**src/rtl/ni_tx_packetizer.sv**
```systemverilog
// ni_tx_packetizer: NoC network-interface transmit path.
//
// On an accepted start, latches dest/src/len and sends one wormhole packet to
// the local router port. The packet is a head flit followed by len_eff data
// flits, and the last data flit is typed tail. Data word i is read from
// register r<i> through a dedicated register-file read port. That port returns
// data one cycle after the address is presented.
//
// Ports:
//   clk, rst     clock (rising edge), synchronous active-high reset
//   start        packet request, sampled only while idle
//   dest_id      destination node id, latched on accepted start
//   src_id       this node's id, latched on accepted start
//   len          data word count, latched on accepted start (0 is sent as 1)
//   rf_addr      registered register-file read address
//   rf_rdata     register-file read data, valid the cycle after rf_addr
//   flit_out     registered flit {type[1:0], data}
//   flit_valid   flit_out valid
//   flit_ready   router accepts the flit
//   busy         high from the cycle after an accepted start until done
//   done         one-cycle pulse after the tail flit is accepted
module ni_tx_packetizer #(
    parameter int unsigned DATA_W  = 32,
    parameter int unsigned FLIT_W  = 34,
    parameter int unsigned ID_W    = 4,
    parameter int unsigned MAX_LEN = 7
) (
    input  logic              clk,
    input  logic              rst,
    input  logic              start,
    input  logic [ID_W-1:0]   dest_id,
    input  logic [ID_W-1:0]   src_id,
    input  logic [2:0]        len,
    output logic [4:0]        rf_addr,
    input  logic [DATA_W-1:0] rf_rdata,
    output logic [FLIT_W-1:0] flit_out,
    output logic              flit_valid,
    input  logic              flit_ready,
    output logic              busy,
    output logic              done
);

    localparam int unsigned PadW    = DATA_W - 2 * ID_W - 3;
    localparam logic [2:0]  MaxLen3 = 3'(MAX_LEN);

    localparam logic [1:0] TypeHead = 2'b01;
    localparam logic [1:0] TypeBody = 2'b00;
    localparam logic [1:0] TypeTail = 2'b10;

    typedef enum logic [2:0] {
        StIdle,
        StHead,
        StRead,
        StWait,
        StSend
    } state_t;

    state_t    state;
    logic [2:0] idx;
    logic [2:0] len_q;
    logic [2:0] len_eff;
    logic       accept;

    // A zero-length request still sends one data word (r1).
    always_comb begin
        len_eff = len;
        if (len == 3'd0) begin
            len_eff = 3'd1;
        end
        if (len > MaxLen3) begin
            len_eff = MaxLen3;
        end
    end

    assign accept = flit_valid && flit_ready;

    always_ff @(posedge clk) begin
        if (rst) begin
            state      <= StIdle;
            idx        <= 3'd0;
            len_q      <= 3'd0;
            rf_addr    <= 5'd0;
            flit_out   <= '0;
            flit_valid <= 1'b0;
            busy       <= 1'b0;
            done       <= 1'b0;
        end else begin
            done <= 1'b0;
            unique case (state)
                StIdle: begin
                    if (start) begin
                        len_q      <= len_eff;
                        idx        <= 3'd1;
                        flit_out   <= {TypeHead, dest_id, src_id, len_eff, {PadW{1'b0}}};
                        flit_valid <= 1'b1;
                        busy       <= 1'b1;
                        state      <= StHead;
                    end
                end
                StHead: begin
                    if (accept) begin
                        flit_valid <= 1'b0;
                        rf_addr    <= {2'b00, idx};
                        state      <= StRead;
                    end
                end
                // Address is on the port this cycle; data returns next cycle.
                StRead: begin
                    state <= StWait;
                end
                // Capture the word once. Later register writes do not affect the held flit.
                StWait: begin
                    flit_out   <= {(idx == len_q) ? TypeTail : TypeBody, rf_rdata};
                    flit_valid <= 1'b1;
                    state      <= StSend;
                end
                StSend: begin
                    if (accept) begin
                        flit_valid <= 1'b0;
                        if (idx == len_q) begin
                            busy  <= 1'b0;
                            done  <= 1'b1;
                            state <= StIdle;
                        end else begin
                            idx     <= idx + 3'd1;
                            rf_addr <= {2'b00, idx + 3'd1};
                            state   <= StRead;
                        end
                    end
                end
                default: begin
                    state <= StIdle;
                end
            endcase
        end
    end

endmodule
```
**config.mk**
```make
export PLATFORM = asap7
export DESIGN_NAME = ni_tx_packetizer
export DESIGN_NICKNAME = d
export VERILOG_FILES = /design/src/rtl/ni_tx_packetizer.sv
export SDC_FILE = /design/constraint.sdc
export NUM_CORES = 1
export LEC_CHECK = 0
export BUFFER_PORTS_ARGS = -buffer_cell BUFx4_ASAP7_75t_R
export CAP_MARGIN = 20
export CORE_UTILIZATION = 47
export CORNER = BC
export CTS_CLUSTER_DIAMETER = 25
export DETAILED_ROUTE_END_ITERATION = 8
export PLACE_DENSITY = 0.89
export SKIP_CTS_REPAIR_TIMING = 1
export SYNTH_ARGS = -nofsm -noshare
export SYNTH_HDL_FRONTEND = slang
export SYNTH_SLANG_ARGS = --single-unit
export TNS_END_PERCENT = 20
```
**constraint.sdc**
```tcl
# times in ps, capacitances in fF
create_clock -name clk -period 185 [get_ports clk]
set_clock_uncertainty 20 [all_clocks]
set_input_delay 9.25 -clock clk [delete_from_list [all_inputs] [get_ports clk]]
set_output_delay 9.25 -clock clk [all_outputs]
set_load 1 [all_outputs]
```
# After elaboration in Yosys (flattened, before gate mapping)
# Cells that the tools add are included.
# word_totals
out_inout_bits	42
input_bits	47
elab_cells	61
reg_bits	51
# op_classes
bitwise	2
mux	23
n_eq_ne	11
n_reduce_logical	16
add_sub_neg	1
# ops
operator	count
34-bit case mux with 2 select lines	1
34-bit 2-to-1 mux	1
3-bit 2-to-1 mux	6
5-bit 2-to-1 mux	3
3-bit case mux with 5 select lines	1
4-bit AND reduction	3
2-bit inequality test (second input constant)	5
5-bit case mux with 2 select lines	1
3-bit by 2-bit == test with 1-bit output (second input constant)	2
3-bit logical NOT	2
3-bit case mux with 2 select lines	1
3-bit AND reduction	2
2-bit nonzero test	3
1-bit 2-to-1 mux	5
2-bit 2-to-1 mux	2
2-bit AND reduction	2
3-bit by 1-bit adder with 3-bit output (second input constant)	1
3-bit by 1-bit == test with 1-bit output (second input constant)	1
3-bit == test	1
3-bit == test (second input constant)	1
1-bit case mux with 3 select lines	1
3-bit nonzero test	1
3-bit OR reduction	1
2-bit by 1-bit inequality test with 1-bit output (second input constant)	1
4 further kinds	5

# Longest topological paths before layout
# logic_depth
depth_word	4
ltp_mapped	6
ltp_nobuf	4

# Worst setup path before layout
# Ideal clock, no wire load.
# synth_timing
path_kind	register -> register
start	register state[0]
end	register rf_addr[0]
period_less_slack_ps	191.6
setup_ps	15.1
required_ps	149.9
path_buffers	1
arrival_ps	156.4
stages_incl_launch_ff	6
path_slack_ps	-6.6
cell_sequence	DFFHQNx1 > BUFx12f > XOR2x1 > AND4x1 > OA211x2 > OA31x2
# synth_between
elab_chain_cells	3
word_cells_on_any_way	8
classes_between	eq/ne: 5; mux: 1; reduce/logical: 2
# synth_lines
item	line_no	rtl
from (decl)	58	state_t state;
from (signal assigned)	79	state <= StIdle;
from (signal assigned)	97	state <= StHead;
from (signal assigned)	104	state <= StRead;
3-bit == test or 3-bit by 1-bit == test with 1-bit output (tied branches)	89	unique case (state)
2-bit inequality test (no line) or 2-bit nonzero test (tied branches)	-	
4-bit AND reduction (no line)	-	
to (signal assigned)	103	rf_addr <= {2'b00, idx};
to (signal assigned)	126	rf_addr <= {2'b00, idx + 3'd1};
to (decl)	34	output logic [4:0] rf_addr,
# Parallel ways exist; a longest one is shown, timed or not.
# A chain may end at the register's enable or synchronous reset.

# Worst setup path after layout
# layout_timing
start	register state[0]
end	register rf_addr[2]
# Same word-level chain as after synthesis.

==> flow_summary.json <==
{
  "critPathMaxFanout": 7,
  "hold_viol_final": 0,
  "outcome": "finished with violations",
  "place.gp.congestion": 0.5256,
  "yosysUniqueCellTypes": 40,
  "rsz0062_at_grt": "true",
  "r2r_start": "state[0]$_SDFFE_PP0P_",
  "ir_drop_mv": 5.572,
  "drc": 0,
  "crit_required_ps": 207,
  "routed_wl_um": 950,
  "m2_length_um": 315,
  "period_minus_slack_ps": 187.7,
  "leakagePower_nw": 37.00,
  "track_usage": 0.08364,
  "place_hpwl_um": 598.2,
  "violations": "setup timing",
  "synthCells": 280,
  "portBuffers": 86,
  "synthArstFlopShare": 0,
  "startpoint": "state[0]$_SDFFE_PP0P_",
  "drv_slew": 0,
  "firstDrtPassIters": 3,
  "route.m3.wl_um": 482,
  "ios": 89,
  "wl_per_cell_um": 1.769,
  "grt_max_degree": 40,
  "criticalPathCategory": "reg -> reg",
  "ys_ff_latch": 49,
  "timing.rr.end": "rf_addr[2]$_SDFFE_PP0P_",
  "start_kind": "flip-flop",
  "synth_common_cells": "49 x DFFHQNx1, 43 x INVx1, 32 x AND2x2, 23 x AO32x1, 17 x BUFx2",
  "die_w_um": 10.77,
  "synth_area_leaders": "DFFHQNx1 40%, AND2x2 7.7%, AO32x1 7.4%",
  "n_fill_cell": 327,
  "synth_top_cell_by_area": "DFFHQNx1",
  "initial_core_util": 0.4810,
  "yosys_warnings": 1,
  "dp_slack_ps": -1.660,
  "clk-insertion-delay-late_ps": 42,
  "p_total_w": 0.0008985,
  "std_cell_rows": 32,
  "min_period_over_period": 1.015,
  "overflow": 0,
  "dr_wl_m4_um": 118,
  "arrival_ps": 210,
  "synth_most_common_cell": "DFFHQNx1",
  "pwr-share-seq": 0.477,
  "die_area_um2": 115.9,
  "yosysTopAreaCellShare": 0.3955,
  "vias": 3334,
  "core_um2": 75.12,
  "intPower_w": 0.0006630,
  "cp-end-kind": "flip-flop",
  "reg2reg_slack_ps": -3,
  "yosysSeqAreaShare": 0.3955,
  "syn-cell-area_um2": 36.13,
  "die_h_um": 10.77,
  "power_switching_share": 0.2620,
  "clock-root-buffer": "BUFx2",
  "hold_class": "in -> reg",
  "grt_pass1_vias": 2770,
  "cts_inserted_buffers": 5,
  "clockPowerShare": 0.252,
  "area_growth_pct": 52.79,
  "antenna_cells": 0,
  "nets": 519,
  "powerDensity_nw_per_um2": 16280,
  "final_layout_size_suffix_gt1_frac": 0.6004,
  "relSlewSlack": 0.8292,
  "max-cap-violations": 0,
  "initialDrtViolationCount": 116,
  "worstMarginPinSlew_ps": 54.66,
  "clkSlewWorstSetupHoldPaths_ps": 32,
  "power_frac_comb": 0.271,
  "setup_ws_ps": -2.747,
  "syn_area_per_cell_um2": 0.1290,
  "htree_num_levels": 2,
  "cts_buffer_depth": 2,
  "endpoint": "rf_addr[2]$_SDFFE_PP0P_",
  "finalSetupViolCount": 8,
  "synth_ff_type": "DFFHQNx1",
  "fmax_mhz": 5326,
  "ant_nets": 0,
  "reg2reg_depth": 7,
  "cts_sinks": 49,
  "grt_pass1_wl_um": 1242,
  "cts_tree": "built",
  "power.switching_w": 0.0002354,
  "vias_per_cell": 6.209
}
stage by stage:
| step | utilization | setup TNS (ps) | hold WS (ps) | cell area (um^2) | instances |
|---|---|---|---|---|---|
| global route | 0.7349 | -67.00 | 0.2445 | 55.20 | 537 |
| floorplan | - | -8.881 | -1.224 | 36.19 | 281 |
| finish | 0.7349 | -6.914 | 1.697 | 55.20 | 537 |
| global placement | 0.6233 | 0 | 10.26 | 46.82 | 432 |
| detailed placement | 0.6233 | -17.60 | 10.02 | 46.82 | 432 |
| CTS | 0.6343 | -15.17 | -36.96 | 47.65 | 440 |
state kept, by name (all words and copies together) (netlist names):
signal / flops
idx: 3
busy: 1
flit_out: 34
state: 3
done: 1
len_q: 3
flit_valid: 1
rf_addr: 3
cells in the final DEF, fill, tap and decap left out, types with 2 or more instances in the layout:
cell type and count:
AND2x2 30, AND2x4 2, AND3x1 4, AND4x1 8, AND4x2 2, AND5x1 2, AO21x1 15, AO221x1 2
AO32x1 23, AOI211x1 3, AOI21x1 2, BUFx2 96, BUFx3 20, BUFx4 86, BUFx4f 3, BUFx6f 8
DFFHQNx1 49, INVx1 43, INVx2 4, NAND2x1 12, NOR2x1 10, NOR3x1 2, OA211x2 12, OA21x2 6
OR3x1 2, OR4x1 2, OR5x1 2, TIELOx1 2, XNOR2x2 2, XOR2x1 2, XOR2x2 2
worst min-delay path by stage:
| stage | from | end | slack (ps) | cells after the start |
|---|---|---|---|---|
| after floorplan | rst | flit_valid$_SDFFE_PP0P_ | -1 | 2 |
| after global placement | rst | flit_valid$_SDFFE_PP0P_ | 10 | 2 |
| after detailed placement | rst | flit_valid$_SDFFE_PP0P_ | 10 | 2 |
| after CTS | rst | flit_valid$_SDFFE_PP0P_ | -37 | 2 |
| after global routing | rf_rdata[15] | flit_out[15]$_SDFFE_PP0P_ | 0.2 | 5 |
| final | rf_rdata[10] | flit_out[10]$_SDFFE_PP0P_ | 2 | 5 |
layout make-up:
type	instances	area, um^2	share of cell area
repair buffers	207	18.65	0.3378
multi-input cells	159	17.29	0.3133
flip-flops and latches	49	14.29	0.2588
inverters	48	2.187	0.03962
well taps	64	1.866	0.03381
clock buffers	8	0.8311	0.01506
tie cells	2	0.08748	0.001585
metal layers:
metal | up-vias | global-route usage | share of wire
M1 | 1340 | - | -
M3 | 235 | 0.1607 | 0.51
M4 | 45 | 0.03874 | 0.12
M2 | 1714 | 0.1839 | 0.33
M6 | 0 | 0 | 0
M7 | - | 0 | 0
M5 | 0 | 0.02684 | 0.036
worst max-delay path: stages, from the launching register on:
cell      delay, ps
DFFHQNx1         43
BUFx6f           17
BUFx6f           13
XOR2x1           13
AND4x2           32
BUFx6f           16
AOI211x1         14
AO31x2           19
logic make-up (layout without fill, tap and decap cells):
| family | Yosys count | after routing | synth area share |
|---|---|---|---|
| AND/OR/NAND/NOR | 81 | 81 | 0.2094 |
| AO/OA/AOI/OAI | 72 | 72 | 0.2377 |
| buffers and inverters | 71 | 263 | 0.1287 |
| flip-flops | 49 | 49 | 0.3955 |
| XOR/XNOR | 6 | 6 | 0.02744 |
| other | 1 | 2 | 0.001211 |
power by group through the flow:
stage                     sequential [W]  clock, W  combinational, W
after detailed placement        0.000444         0          0.000186
after global routing            0.000429  0.000239          0.000253
final                           0.000428  0.000226          0.000244
after global placement          0.000443         0          0.000185
after CTS                       0.000428  0.000230          0.000187
after floorplan                 0.000443         0          0.000119
(Power assumes the default switching activity.)
